[src/rtl/clock_pkg.sv]
// Shared types, field codes, limits and step helpers for the clock datapath.
package clock_pkg;

  localparam int unsigned TIME_W  = 6;
  localparam int unsigned MONTH_W = 4;
  localparam int unsigned YEAR_W  = 14;
  localparam int unsigned DIM_W   = 5;

  localparam logic [TIME_W-1:0]  SEC_MAX   = 6'd59;
  localparam logic [TIME_W-1:0]  MIN_MAX   = 6'd59;
  localparam logic [TIME_W-1:0]  HOUR_MAX  = 6'd23;
  localparam logic [MONTH_W-1:0] MONTH_MAX = 4'd12;
  localparam logic [YEAR_W-1:0]  YEAR_MAX  = 14'd9999;

  typedef enum logic {RUN, EDIT} state_e;

  localparam logic [2:0] ITEM_NONE   = 3'd0;
  localparam logic [2:0] ITEM_HOUR   = 3'd1;
  localparam logic [2:0] ITEM_MINUTE = 3'd2;
  localparam logic [2:0] ITEM_SECOND = 3'd3;
  localparam logic [2:0] ITEM_DAY    = 3'd1;
  localparam logic [2:0] ITEM_MONTH  = 3'd2;
  localparam logic [2:0] ITEM_YEAR   = 3'd3;

  function automatic logic is_leap(input logic [YEAR_W-1:0] y);
    return ((y % 14'd4 == 14'd0) && (y % 14'd100 != 14'd0)) || (y % 14'd400 == 14'd0);
  endfunction

  // Out-of-range values snap to the minimum on their first step.
  function automatic logic [YEAR_W-1:0] step_field(input logic [YEAR_W-1:0] v,
                                                   input logic [YEAR_W-1:0] lo,
                                                   input logic [YEAR_W-1:0] hi,
                                                   input logic up);
    if (v < lo || v > hi) return lo;
    if (up) return (v == hi) ? lo : v + 14'd1;
    return (v == lo) ? hi : v - 14'd1;
  endfunction

endpackage

[src/rtl/days_in_month.sv]
// Combinational days-in-month lookup; shared with the timekeeping counters.
module days_in_month
  import clock_pkg::*;
(
  input  logic [MONTH_W-1:0] month,
  input  logic [YEAR_W-1:0]  year,
  output logic [DIM_W-1:0]   dim
);

  always_comb begin
    dim = 5'd31;
    case (month)
      4'd2:                     dim = is_leap(year) ? 5'd29 : 5'd28;
      4'd4, 4'd6, 4'd9, 4'd11:  dim = 5'd30;
      default:                  dim = 5'd31;
    endcase
  end

endmodule

[src/rtl/time_set_control.sv]
// Button-driven page/field selection, shadow editing and commit of time/date.
// Optional press-and-hold auto-repeat is enabled by defining AUTO_REPEAT_EN.
module time_set_control
  import clock_pkg::*;
#(
  parameter int unsigned EDIT_TIMEOUT  = 500_000_000,
  parameter int unsigned HOLD_CYCLES   = 25_000_000,
  parameter int unsigned REPEAT_CYCLES = 5_000_000
) (
  input  logic              clk,
  input  logic              rst_n,
  input  logic              btn_mode,
  input  logic              btn_select,
  input  logic              btn_up,
  input  logic              btn_down,
  input  logic [5:0]        second_in,
  input  logic [5:0]        minute_in,
  input  logic [5:0]        hour_in,
  input  logic [5:0]        day_in,
  input  logic [3:0]        month_in,
  input  logic [13:0]       year_in,
  output logic              mode_time,
  output logic [2:0]        select_item,
  output logic              set_load,
  output logic [5:0]        second_out,
  output logic [5:0]        minute_out,
  output logic [5:0]        hour_out,
  output logic [5:0]        day_out,
  output logic [3:0]        month_out,
  output logic [13:0]       year_out
);

  state_e      state_q, state_d;
  logic        mode_time_q, mode_time_d, set_load_q, set_load_d;
  logic [2:0]  item_q, item_d;
  logic [5:0]  sec_q, sec_d, min_q, min_d, hour_q, hour_d, day_q, day_d;
  logic [3:0]  month_q, month_d, month_new;
  logic [13:0] year_q, year_d, year_new;
  logic [31:0] to_cnt_q, to_cnt_d;
  logic        mode_prev_q, sel_prev_q, up_prev_q, dn_prev_q;
  logic        mode_p, sel_p, up_p, dn_p, any_press;
  logic        rep_fire, step_up, step_dn, step_en;
  logic [4:0]  dim_new;

  assign mode_p    = btn_mode   & ~mode_prev_q;
  assign sel_p     = btn_select & ~sel_prev_q;
  assign up_p      = btn_up     & ~up_prev_q;
  assign dn_p      = btn_down   & ~dn_prev_q;
  assign any_press = mode_p | sel_p | up_p | dn_p;

`ifdef AUTO_REPEAT_EN
  logic [31:0] hold_q, hold_d;
  logic        rep_q, rep_d, held;

  assign held = (state_q == EDIT) && (btn_up ^ btn_down) && !btn_select && !btn_mode;

  always_comb begin
    hold_d   = hold_q + 32'd1;
    rep_d    = rep_q;
    rep_fire = 1'b0;
    if (!held || any_press) begin
      hold_d = '0;
      rep_d  = 1'b0;
    end else if ((!rep_q && hold_q == HOLD_CYCLES - 1) ||
                 ( rep_q && hold_q == REPEAT_CYCLES - 1)) begin
      rep_fire = 1'b1;
      hold_d   = '0;
      rep_d    = 1'b1;
    end
  end

  always_ff @(posedge clk) begin
    if (!rst_n) begin
      hold_q <= '0;
      rep_q  <= 1'b0;
    end else begin
      hold_q <= hold_d;
      rep_q  <= rep_d;
    end
  end
`else
  assign rep_fire = (HOLD_CYCLES == 0) && (REPEAT_CYCLES == 0) && 1'b0;
`endif

  always_comb begin
    step_up = (up_p & ~btn_down) | (rep_fire & btn_up);
    step_dn = (dn_p & ~btn_up)   | (rep_fire & btn_down);
    step_en = (state_q == EDIT) && !sel_p && !mode_p && (step_up | step_dn);
  end

  // Candidate month/year feed the dim lookup so the day clamp lands in the same update.
  always_comb begin
    month_new = month_q;
    year_new  = year_q;
    if (step_en && mode_time_q) begin
      if (item_q == ITEM_MONTH)
        month_new = 4'(step_field({10'd0, month_q}, 14'd1, {10'd0, MONTH_MAX}, step_up));
      else if (item_q == ITEM_YEAR)
        year_new = step_field(year_q, 14'd0, YEAR_MAX, step_up);
    end
  end

  days_in_month u_dim (
    .month (month_new),
    .year  (year_new),
    .dim   (dim_new)
  );

  always_comb begin
    state_d     = state_q;
    mode_time_d = mode_time_q;
    item_d      = item_q;
    set_load_d  = 1'b0;
    sec_d       = sec_q;
    min_d       = min_q;
    hour_d      = hour_q;
    day_d       = day_q;
    month_d     = month_q;
    year_d      = year_q;
    to_cnt_d    = '0;
    case (state_q)
      RUN: begin
        if (sel_p) begin
          sec_d   = second_in;
          min_d   = minute_in;
          hour_d  = hour_in;
          day_d   = day_in;
          month_d = month_in;
          year_d  = year_in;
          item_d  = ITEM_HOUR;
          state_d = EDIT;
        end else if (mode_p) begin
          mode_time_d = ~mode_time_q;
        end
      end
      EDIT: begin
        if (sel_p) begin
          if (item_q >= ITEM_SECOND) begin
            set_load_d = 1'b1;
            item_d     = ITEM_NONE;
            state_d    = RUN;
          end else begin
            item_d = item_q + 3'd1;
          end
        end else if (step_en) begin
          case ({mode_time_q, item_q})
            4'b0_001: hour_d = 6'(step_field({8'd0, hour_q}, 14'd0, {8'd0, HOUR_MAX}, step_up));
            4'b0_010: min_d  = 6'(step_field({8'd0, min_q},  14'd0, {8'd0, MIN_MAX},  step_up));
            4'b0_011: sec_d  = 6'(step_field({8'd0, sec_q},  14'd0, {8'd0, SEC_MAX},  step_up));
            4'b1_001: day_d  = 6'(step_field({8'd0, day_q},  14'd1, {9'd0, dim_new},  step_up));
            4'b1_010, 4'b1_011: begin
              month_d = month_new;
              year_d  = year_new;
              if (day_q > {1'b0, dim_new}) day_d = {1'b0, dim_new};
            end
            default: ;
          endcase
        end else if (!any_press) begin
          if (to_cnt_q == EDIT_TIMEOUT - 1) begin
            item_d  = ITEM_NONE;
            state_d = RUN;
          end else begin
            to_cnt_d = to_cnt_q + 32'd1;
          end
        end
      end
      default: state_d = RUN;
    endcase
  end

  always_ff @(posedge clk) begin
    if (!rst_n) begin
      state_q     <= RUN;
      mode_time_q <= 1'b0;
      item_q      <= ITEM_NONE;
      set_load_q  <= 1'b0;
      sec_q       <= '0;
      min_q       <= '0;
      hour_q      <= '0;
      day_q       <= '0;
      month_q     <= '0;
      year_q      <= '0;
      to_cnt_q    <= '0;
      mode_prev_q <= 1'b0;
      sel_prev_q  <= 1'b0;
      up_prev_q   <= 1'b0;
      dn_prev_q   <= 1'b0;
    end else begin
      state_q     <= state_d;
      mode_time_q <= mode_time_d;
      item_q      <= item_d;
      set_load_q  <= set_load_d;
      sec_q       <= sec_d;
      min_q       <= min_d;
      hour_q      <= hour_d;
      day_q       <= day_d;
      month_q     <= month_d;
      year_q      <= year_d;
      to_cnt_q    <= to_cnt_d;
      mode_prev_q <= btn_mode;
      sel_prev_q  <= btn_select;
      up_prev_q   <= btn_up;
      dn_prev_q   <= btn_down;
    end
  end

  assign mode_time   = mode_time_q;
  assign select_item = item_q;
  assign set_load    = set_load_q;
  assign second_out  = sec_q;
  assign minute_out  = min_q;
  assign hour_out    = hour_q;
  assign day_out     = day_q;
  assign month_out   = month_q;
  assign year_out    = year_q;

endmodule
[config.mk]
export PLATFORM = ihp-sg13g2
export DESIGN_NAME = time_set_control
export DESIGN_NICKNAME = d
export VERILOG_FILES = /design/src/rtl/clock_pkg.sv /design/src/rtl/days_in_month.sv /design/src/rtl/time_set_control.sv
export SDC_FILE = /design/constraint.sdc
export NUM_CORES = 1
export LEC_CHECK = 0
export BUFFER_PORTS_ARGS = -buffer_cell sg13g2_buf_2
export CORE_MARGIN = 20
export CORE_UTILIZATION = 38
export CTS_BUF_LIST = sg13g2_buf_2
export DETAILED_ROUTE_END_ITERATION = 6
export SLEW_MARGIN = 20
export SYNTH_ARGS = -nofsm -noshare
export SYNTH_HDL_FRONTEND = slang
export SYNTH_HIERARCHICAL = 1
export SYNTH_SLANG_ARGS = --single-unit
[constraint.sdc]
create_clock -name clk -period 5.75 [get_ports clk]
set_input_delay 1.4375 -clock clk [delete_from_list [all_inputs] [get_ports clk]]
set_output_delay 1.4375 -clock clk [all_outputs]
set_load 0.01 [all_outputs]
==> run summary, run 1 <==
crit end category - register
layout cell share with drive strength beyond 1 - 0.104
H-tree level count - 4
Critical Path Start Type - input port
leakage power - 1.33 µW
Max FO, Critical Path - 8
clk sink count - 83
Via density - 6.43
Seq cells post-synth - 83
Tmin final - 5.52 ns
FF-to-FF setup slack - 0.75 ns
Core Region - 0.0367 mm²
first-pass GRT wire length - 54300 µm
Clock Latency Late Sink - 0.37 ns
wire length on Metal4 - 1990 µm
PnR worst setup slack - 0.226 ns
Max stage delay on crit path - 0.23 ns
ys flop type - dfrbpq_1
Worst slew margin - 0.850
Placed Cells - 1321
Yosys top cell area share - 0.284
syn avg cell area - 12.6 µm²
top post-synthesis cells by area - dfrbpq_1 28%, o21ai_1 6.8%, nor2_1 5.1%
worst r2r src - year_out[1]$_SDFFE_PN0P_
area leader, netlist - dfrbpq_1
synthesized instance count - 1133
vias in the first global route - 8404
post-route non-filler standard cell count - 1357
final wirelength - 34800 µm
final clock skew - 0.0317 ns
DRT Metal2 WL - 17100 µm
routability cong. - 0.546
# Taps - 0
CTS clock-pin slew for the worst setup and hold paths - 0.10 ns
die area - 0.0548 mm²
antenna-violating nets left - 0
# rows - 50
Syn Std Cell Area - 0.0143 mm²
Worst EP required - 5.99 ns
Chip Height - 234 µm
failing checks - max-fanout violations
distinct cell type count after synthesis - 41
Yosys warning total - 4
top-count cell post-synth - o21ai_1
Power Total - 1470 µW
routed length per instance - 25.6 µm
Worst R2R Path Depth - 31
Ant. Diodes - 0
PD cells - 92.5 mW/mm²
max-cap viol count - 0
Fmax - 181 MHz
max-fanout violation count - 1
drt pass-1 iters - 5
Hold Path Stages - 1
Synth-to-Final Area Change - 11.3%
1st-iter DRT viols - 541
Starting Density - 0.391
CTS root buffer - buf_2
hold_sp - to_cnt_q[0]$_SDFF_PP0_
Setup Viol. Count Final - 0
count of nets after finishing - 1394
post-layout util - 0.435
largest net degree at the start of global routing - 17
TritonCTS clock tree - done
FF-to-FF End - day_out[0]$_SDFFE_PN0P_
Worst Hold End - to_cnt_q[0]$_SDFF_PP0_
outcome - complete, but fails checks
Crit-path slowest cell - o21ai_1
vias - 8731
dpl hpwl - 27800 µm
drt drc - 0
fin crit share - 0.961
grt ovf - 0
final hold vios - 0
worst hold-check path type - register to register
Max Buffers Root-to-Sink - 2
Worst Setup Path Type - input port to register
# port buffers - 93
GRT Total Usage - 0.0834
post-synthesis sequential area ratio - 0.284
Worst Max-Slew Pin Slew - 0.376 ns
IO Count - 95
Worst EP arrival - 5.76 ns
Post-synth top cells - 107 x o21ai_1, 101 x nor2_1, 94 x nand2_1
Metal3 routed WL - 15700 µm
initial antenna violation count - 0
post-placement setup slack - -0.0971 ns
Max VDD drop - 0.000961 V
final slew viol count - 0
Inserted Clock Buffers - 17
chip width - 234 µm
[power breakdown]
group          switching, µW  internal [µW]
Sequential              23.0            802
Clock                    151           64.8
Combinational            259            173
Total                    433           1040
[repair_timing]
item,CTS,global route
hold buffers,0,0
setup buffers,0,6
setup endpoints to repair,0,6
gates resized for setup,0,3
[how the worst max path moves through the flow]
| stage | from | endpoint | slack (ns) | depth (start not counted) |
|---|---|---|---|---|
| floorplan | btn_down | day_out[1]$_SDFFE_PN0P_ | 0.24 | 31 |
| global placement | btn_up | day_out[0]$_SDFFE_PN0P_ | 0.04 | 30 |
| detailed placement | btn_up | day_out[0]$_SDFFE_PN0P_ | -0.1 | 29 |
| CTS | btn_up | day_out[0]$_SDFFE_PN0P_ | 0.28 | 29 |
| global route | btn_up | day_out[0]$_SDFFE_PN0P_ | -0.06 | 31 |
| finish | btn_up | day_out[0]$_SDFFE_PN0P_ | 0.23 | 31 |
[metrics by stage]
stage	setup TNS [ns]	instance area, µm²	hold slack [ns]
3_5_place_dp	-0.249	15700	0.305
3_3_place_gp	0	15700	0.304
5_1_grt	-0.0775	15900	0.350
2_1_floorplan	0	14900	0.279
4_1_cts	0	15900	0.326
6_report	0	15900	0.320
[placed cells by master, fill, tap and decap left out, types with 11 or more instances in the layout]
cell and n:
inv_1 61, nor3_1 43, nor2_1 101, dfrbpq_1 83, xor2_1 22, buf_2 120, nand3_1 58, nor2b_1 20
or2_1 17, buf_1 121, tiehi 86, and2_1 30, a22oi_1 37, nand4_1 32, o21ai_1 107, and4_1 13
or3_1 12, xnor2_1 26, nand2b_1 28, and3_1 24, a21o_1 33, nor4_1 26, a21oi_1 75, a221oi_1 38
mux2_1 11, nand2_1 93
[logic make-up after synthesis]
| logic type | Yosys count | synth area share |
|---|---|---|
| compound gates | 292 | 0.213 |
| xor+xnor | 48 | 0.0487 |
| buf+inv | 165 | 0.0926 |
| flops | 83 | 0.284 |
| mux | 12 | 0.0153 |
| other cells | 3 | 0.00152 |
| simple gates | 530 | 0.345 |
[critical path, delay by kind of cell]
kind | cells | cell delay, ns
xor gates and xnor gates | 1 | 0.07
buffers and inverters | 7 | 0.95
AOI/OAI and AO/OA | 12 | 1.77
and+or+nand+nor | 11 | 1.52
[routing by layer]
metal | track usage | share of wire
Metal3 | 0.134 | 0.45
Metal5 | 0 | 0
Metal4 | 0.00376 | 0.057
Metal2 | 0.203 | 0.49
[sequential cells by signal, summed over array words and instances, names as in the netlist]
name and count:
minute_out 6, year_out 14, hour_out 6, sel_prev_q 1, dn_prev_q 1, mode_prev_q 1
second_out 6, state_q 1, select_item 2, to_cnt_q 32, mode_time 1, month_out 4
up_prev_q 1, set_load 1, day_out 6
[area by class of cell]
type                            instances  area [µm²]
Inverter                               50         276
Clock buffer                           17         154
Fill cell                            2355       20700
Clock inverter                         13        70.8
Multi-Input combinational cell        882        8910
Timing Repair Buffer                  225        1840
Tie cell                               87         631
Sequential cell                        83        4070
Power figures use the tool's default switching activity.
==> run 2: changes to the inputs <==
--- a/config.mk
+++ b/config.mk
@@ -10,6 +10,7 @@
 export CORE_UTILIZATION = 38
 export CTS_BUF_LIST = sg13g2_buf_2
 export DETAILED_ROUTE_END_ITERATION = 6
+export REMOVE_ABC_BUFFERS = 1
 export SLEW_MARGIN = 20
 export SYNTH_ARGS = -nofsm -noshare
 export SYNTH_HDL_FRONTEND = slang
==> run 2 against run 1 <==
Against the previous run:
- the flow still finishes with violations (max-fanout violations)
- first-iteration DRC count decreased by 11%
- via count decreased by 1.3%
- flip-flop and latch count unchanged
- critical path type unchanged
==> run summary, run 2 (synthesis results as in run 1) <==
outcome - complete, but fails checks
failing checks - max-fanout violations
Worst slew margin - 0.839 (-0.0116)
CP most frequent cell - a221oi_1
Ant. Diodes - 0 (unchanged)
Starting Density - 0.391 (unchanged)
hold_sp - to_cnt_q[28]$_SDFF_PP0_
final clock skew - 0.0191 ns (-0.0127 ns)
Setup Viol. Count Final - 0 (unchanged)
Worst Hold End - to_cnt_q[28]$_SDFF_PP0_
clk sink count - 83 (unchanged)
# Taps - 0 (unchanged)
FF-to-FF End - day_out[0]$_SDFFE_PN0P_
CTS clock-pin slew for the worst setup and hold paths - 0.07 ns (-0.03 ns)
Worst Max-Slew Pin Slew - 0.405 ns (+0.0292 ns)
CTS root buffer - buf_2
drt pass-1 iters - 4 (-1)
routed length per instance - 25.8 µm (+0.80%)
Max VDD drop - 0.00172 V (+79%)
largest net degree at the start of global routing - 17 (unchanged)
Max Buffers Root-to-Sink - 2 (unchanged)
post-layout util - 0.435 (about the same)
fin crit share - 0.962 (+0.00161)
H-tree level count - 4 (unchanged)
Crit-path slowest cell - a221oi_1
Hold Path Stages - 2 (+1)
vias in the first global route - 8409 (+0.059%)
DRT Metal2 WL - 18000 µm (+5.4%)
Buf/Inv on CP - 5 (-2)
layout cell share with drive strength beyond 1 - 0.106 (+0.00179)
count of nets after finishing - 1390 (-0.29%)
Biggest register - to_cnt_q
drt drc - 0 (unchanged)
Clock Latency Late Sink - 0.36 ns (about the same)
Crit. path cell count - 29 (-6.5%)
1st-iter DRT viols - 481 (-11%)
Core Region - 0.0367 mm² (unchanged)
# port buffers - 93 (unchanged)
Metal3 routed WL - 15200 µm (-3.1%)
Placed Cells - 1316 (-0.38%)
max reg flops - 32 (unchanged)
Power Total - 1470 µW (-0.54%)
wire length on Metal4 - 1730 µm (-13%)
TritonCTS clock tree - done
max-cap viol count - 0 (unchanged)
vias - 8621 (-1.3%)
Fmax - 181 MHz (-0.17%)
post-route non-filler standard cell count - 1353 (-0.29%)
Worst EP arrival - 5.74 ns (-0.02 ns)
initial antenna violation count - 0 (unchanged)
max-fanout violation count - 1 (unchanged)
chip width - 234 µm (unchanged)
final wirelength - 34900 µm (+0.51%)
final slew viol count - 0 (unchanged)
routability cong. - 0.502 (-8.1%)
PD cells - 91.9 mW/mm² (-0.55%)
# rows - 50 (unchanged)
worst r2r src - year_out[1]$_SDFFE_PN0P_
Max stage delay on crit path - 0.28 ns (+0.05 ns)
final hold vios - 0 (unchanged)
antenna-violating nets left - 0 (unchanged)
IO Count - 95 (unchanged)
Worst EP required - 5.96 ns (-0.03 ns)
commonest non-fill, non-tap cells in the layout - 118 x buf_2, 118 x buf_1, 107 x o21ai_1
crit end category - register
dpl hpwl - 28100 µm (+1.3%)
Max FO, Critical Path - 8 (unchanged)
Critical Path Start Type - input port
leakage power - 1.33 µW (-0.48%)
FF-to-FF setup slack - 0.66 ns (-0.09 ns)
Worst Setup Path Type - input port to register
Chip Height - 234 µm (unchanged)
GRT Total Usage - 0.0842 (+0.000809)
Via density - 6.37 (-0.97%)
Tmin final - 5.53 ns (+0.00927 ns)
die area - 0.0548 mm² (unchanged)
cell family with most CP delay - compound AO/OA/AOI/OAI gates
worst hold-check path type - register to register
Worst R2R Path Depth - 30 (-3.2%)
grt ovf - 0 (unchanged)
Synth-to-Final Area Change - 11.4% (about the same)
first-pass GRT wire length - 54900 µm (+1.2%)
Inserted Clock Buffers - 17 (unchanged)
## run 2: worst max-delay path by stage
stage,startpoint,endpoint,slack (ns)
6_report,btn_down,day_out[0]$_SDFFE_PN0P_,0.22
5_1_grt,btn_up,day_out[0]$_SDFFE_PN0P_,-0.03
4_1_cts,btn_up,day_out[0]$_SDFFE_PN0P_,0.25
3_5_place_dp,btn_up,day_out[0]$_SDFFE_PN0P_,-0.11
3_3_place_gp,btn_down,day_out[0]$_SDFFE_PN0P_,-0.04
2_1_floorplan,btn_up,day_out[0]$_SDFFE_PN0P_,-0.70
## run 2: what timing repair did
action,4_1_cts,5_1_grt
setup endpoints to repair,0,6
gates resized for setup,0,5
hold buffers,0,0
setup buffers,0,7
## run 2: worst reg2reg max path: cells and delay by family, from the launching register on
kind,cells,stage delay (ns)
compound gates,12,1.97
xor+xnor,1,0.08
buf+inv,5,0.66
flops,1,0.24
simple gates,12,2.01
## run 2: metal layers
layer	track usage	vias to the layer above	part of all wire
Metal4	0.000801	0	0.050
Metal5	0	-	0
Metal1	-	4419	-
Metal3	0.133	329	0.43
Metal2	0.212	3873	0.52
## run 2: layout make-up
class / instances / area (µm²)
Multi-Input combinational cell: 882 / 8930
Tie cell: 87 / 631
Fill cell: 2402 / 20700
Clock inverter: 13 / 70.8
Clock buffer: 17 / 154
Timing Repair Buffer: 221 / 1820
Sequential cell: 83 / 4070
Inverter: 50 / 276
## run 2: per-stage QoR
stage	setup WS, ns	TNS (ns)	instance area, µm²	hold WS [ns]
6_report	0.217	0	15900	0.328
5_1_grt	-0.0305	-0.0305	15900	0.361
4_1_cts	0.247	0	15900	0.332
3_5_place_dp	-0.114	-0.382	15600	0.313
3_3_place_gp	-0.0380	-0.0380	15600	0.306
2_1_floorplan	-0.698	-4.00	13900	0.281
## run 2: power breakdown
| group | switching [µW] | internal, µW |
|---|---|---|
| clock | 145 | 64.7 |
| sequential | 21.6 | 803 |
| combinational | 259 | 173 |
==> run 3: changes to the inputs <==
--- a/config.mk
+++ b/config.mk
@@ -10,8 +10,9 @@
 export CORE_UTILIZATION = 38
 export CTS_BUF_LIST = sg13g2_buf_2
 export DETAILED_ROUTE_END_ITERATION = 6
+export RECOVER_POWER = 25
 export REMOVE_ABC_BUFFERS = 1
-export SLEW_MARGIN = 20
+export SLEW_MARGIN = 10
 export SYNTH_ARGS = -nofsm -noshare
 export SYNTH_HDL_FRONTEND = slang
 export SYNTH_HIERARCHICAL = 1
==> run 3 against run 2 <==
Against the previous run:
- the flow still finishes with violations (max-fanout violations)
- sequential share of layout area is 0.070 points higher
- register-to-register slack hardly changed
- core utilization is 0.12 points lower
- routed wire length hardly changed
==> run summary, run 3 (synthesis results as in run 1) <==
Max Buffers Root-to-Sink - 2 (unchanged)
failing checks - max-fanout violations
max-cap viol count - 0 (unchanged)
Worst Max-Slew Pin Slew - 0.391 ns (-0.0134 ns)
Biggest register - to_cnt_q
Crit-path slowest cell - a221oi_1
chip width - 234 µm (unchanged)
Worst slew margin - 0.844 (+0.00535)
Tmin final - 5.54 ns (+0.00259 ns)
final clock skew - 0.0203 ns (+0.00127 ns)
TritonCTS clock tree - done
Worst EP required - 5.95 ns (about the same)
clk sink count - 83 (unchanged)
Starting Density - 0.391 (unchanged)
# rows - 50 (unchanged)
Worst Setup Path Type - input port to register
vias in the first global route - 8409 (unchanged)
fin crit share - 0.963 (about the same)
Via density - 6.37 (about the same)
Inserted Clock Buffers - 17 (unchanged)
CP most frequent cell - a221oi_1
largest net degree at the start of global routing - 17 (unchanged)
Clock Latency Late Sink - 0.35 ns (about the same)
drt drc - 0 (unchanged)
# port buffers - 93 (unchanged)
placed inst area - 0.0156 mm² (unchanged)
Chip Height - 234 µm (unchanged)
vias - 8619 (-0.023%)
Finished Cell Area - 0.0159 mm² (-0.27%)
antenna-violating nets left - 0 (unchanged)
final hold vios - 0 (unchanged)
commonest non-fill, non-tap cell in the layout - buf_1
routed length per instance - 25.9 µm (about the same)
IO Count - 95 (unchanged)
count of nets after finishing - 1390 (unchanged)
leakage power - 1.33 µW (about the same)
Hold Path Stages - 2 (unchanged)
Worst R2R Path Depth - 30 (unchanged)
routability cong. - 0.502 (unchanged)
worst hold margin - 0.328 ns (-0.0000620 ns)
PD cells - 92.0 mW/mm² (about the same)
1st-iter DRT viols - 506 (+5.2%)
Core Region - 0.0367 mm² (unchanged)
die area - 0.0548 mm² (unchanged)
DRT Metal2 WL - 18100 µm (+0.51%)
layout cell share with drive strength beyond 1 - 0.0880 (-0.0177)
wire length on Metal4 - 1640 µm (-5.6%)
grt ovf - 0 (unchanged)
GRT Total Usage - 0.0842 (unchanged)
Critical Path Start Type - input port
Max stage delay on crit path - 0.28 ns (about the same)
Max VDD drop - 0.00173 V (+0.79%)
Metal3 routed WL - 15100 µm (-0.26%)
outcome - complete, but fails checks
# Taps - 0 (unchanged)
dpl hpwl - 28100 µm (unchanged)
max-fanout violation count - 1 (unchanged)
Synth-to-Final Area Change - 11.0%
drt pass-1 iters - 5 (+1)
commonest non-fill, non-tap cells in the layout - 142 x buf_1, 107 x o21ai_1, 101 x nor2_1
Power Total - 1460 µW (-0.21%)
crit end category - register
Setup Viol. Count Final - 0 (unchanged)
post-layout util - 0.434 (-0.00119)
max reg flops - 32 (unchanged)
worst hold-check path type - register to register
CTS clock-pin slew for the worst setup and hold paths - 0.07 ns (about the same)
first-pass GRT wire length - 54900 µm (unchanged)
final setup TNS - 0 ns (unchanged)
final slew viol count - 0 (unchanged)
initial antenna violation count - 0 (unchanged)
Worst EP arrival - 5.74 ns (about the same)
CTS root buffer - buf_2
final wirelength - 35000 µm (about the same)
Max FO, Critical Path - 8 (unchanged)
Fmax - 181 MHz (about the same)
H-tree level count - 4 (unchanged)
Ant. Diodes - 0 (unchanged)
-- run 3: cell count changes in the layout (fill, tap and decap cells not counted) --
cell   before  now
buf_2     118   94
buf_1     118  142
-- run 3: layer usage --
metal   GRT usage  up-vias  share of wire
Metal5          0        -         0.0020
Metal4   0.000801        8          0.047
Metal3      0.133      315           0.43
Metal2      0.212     3873           0.52
Metal1          -     4423              -
-- run 3: path summary, 6_finish.rpt --
check                      startpoint                       to  slack [ns]
max                          btn_down  day_out[0]$_SDFFE_PN0P_        0.21
min           to_cnt_q[28]$_SDFF_PP0_  to_cnt_q[28]$_SDFF_PP0_        0.33
max reg2reg  year_out[1]$_SDFFE_PN0P_  day_out[0]$_SDFFE_PN0P_        0.65
min reg2reg   to_cnt_q[28]$_SDFF_PP0_  to_cnt_q[28]$_SDFF_PP0_        0.33
-- run 3: critical path, delay by kind of cell --
kind	cells	cell delay, ns
compound gates	11	1.91
xor+xnor	1	0.08
buf+inv	5	0.60
simple gates	12	1.71
-- run 3: timing repair --
item,CTS,global route
setup buffers,0,7
hold buffers,0,0
endpoints found under the setup margin,0,6
resized for setup,0,5
-- run 3: report_power, final --
part           internal [µW]  total, µW  switching (µW)
clock                   64.7        210             144
sequential               803        824            21.4
combinational            170        429             259
total                   1040       1460             424
-- run 3: layout make-up --
type / count / area (µm²)
flip-flops and latches: 83 / 4070
multi-input cells: 882 / 8930
inverters: 50 / 276
clock buffers: 17 / 154
repair buffers: 221 / 1780
fillers: 2406 / 20700
tie cells: 87 / 631
clock inverters: 13 / 70.8
-- run 3: per-stage QoR --
| step | setup slack [ns] | cells |
|---|---|---|
| global route | -0.0305 | 1353 |
| finish | 0.214 | 1353 |
| detailed placement | -0.114 | 1316 |
| CTS | 0.247 | 1346 |
| global placement | -0.0380 | 1316 |
| floorplan | -0.698 | 1102 |
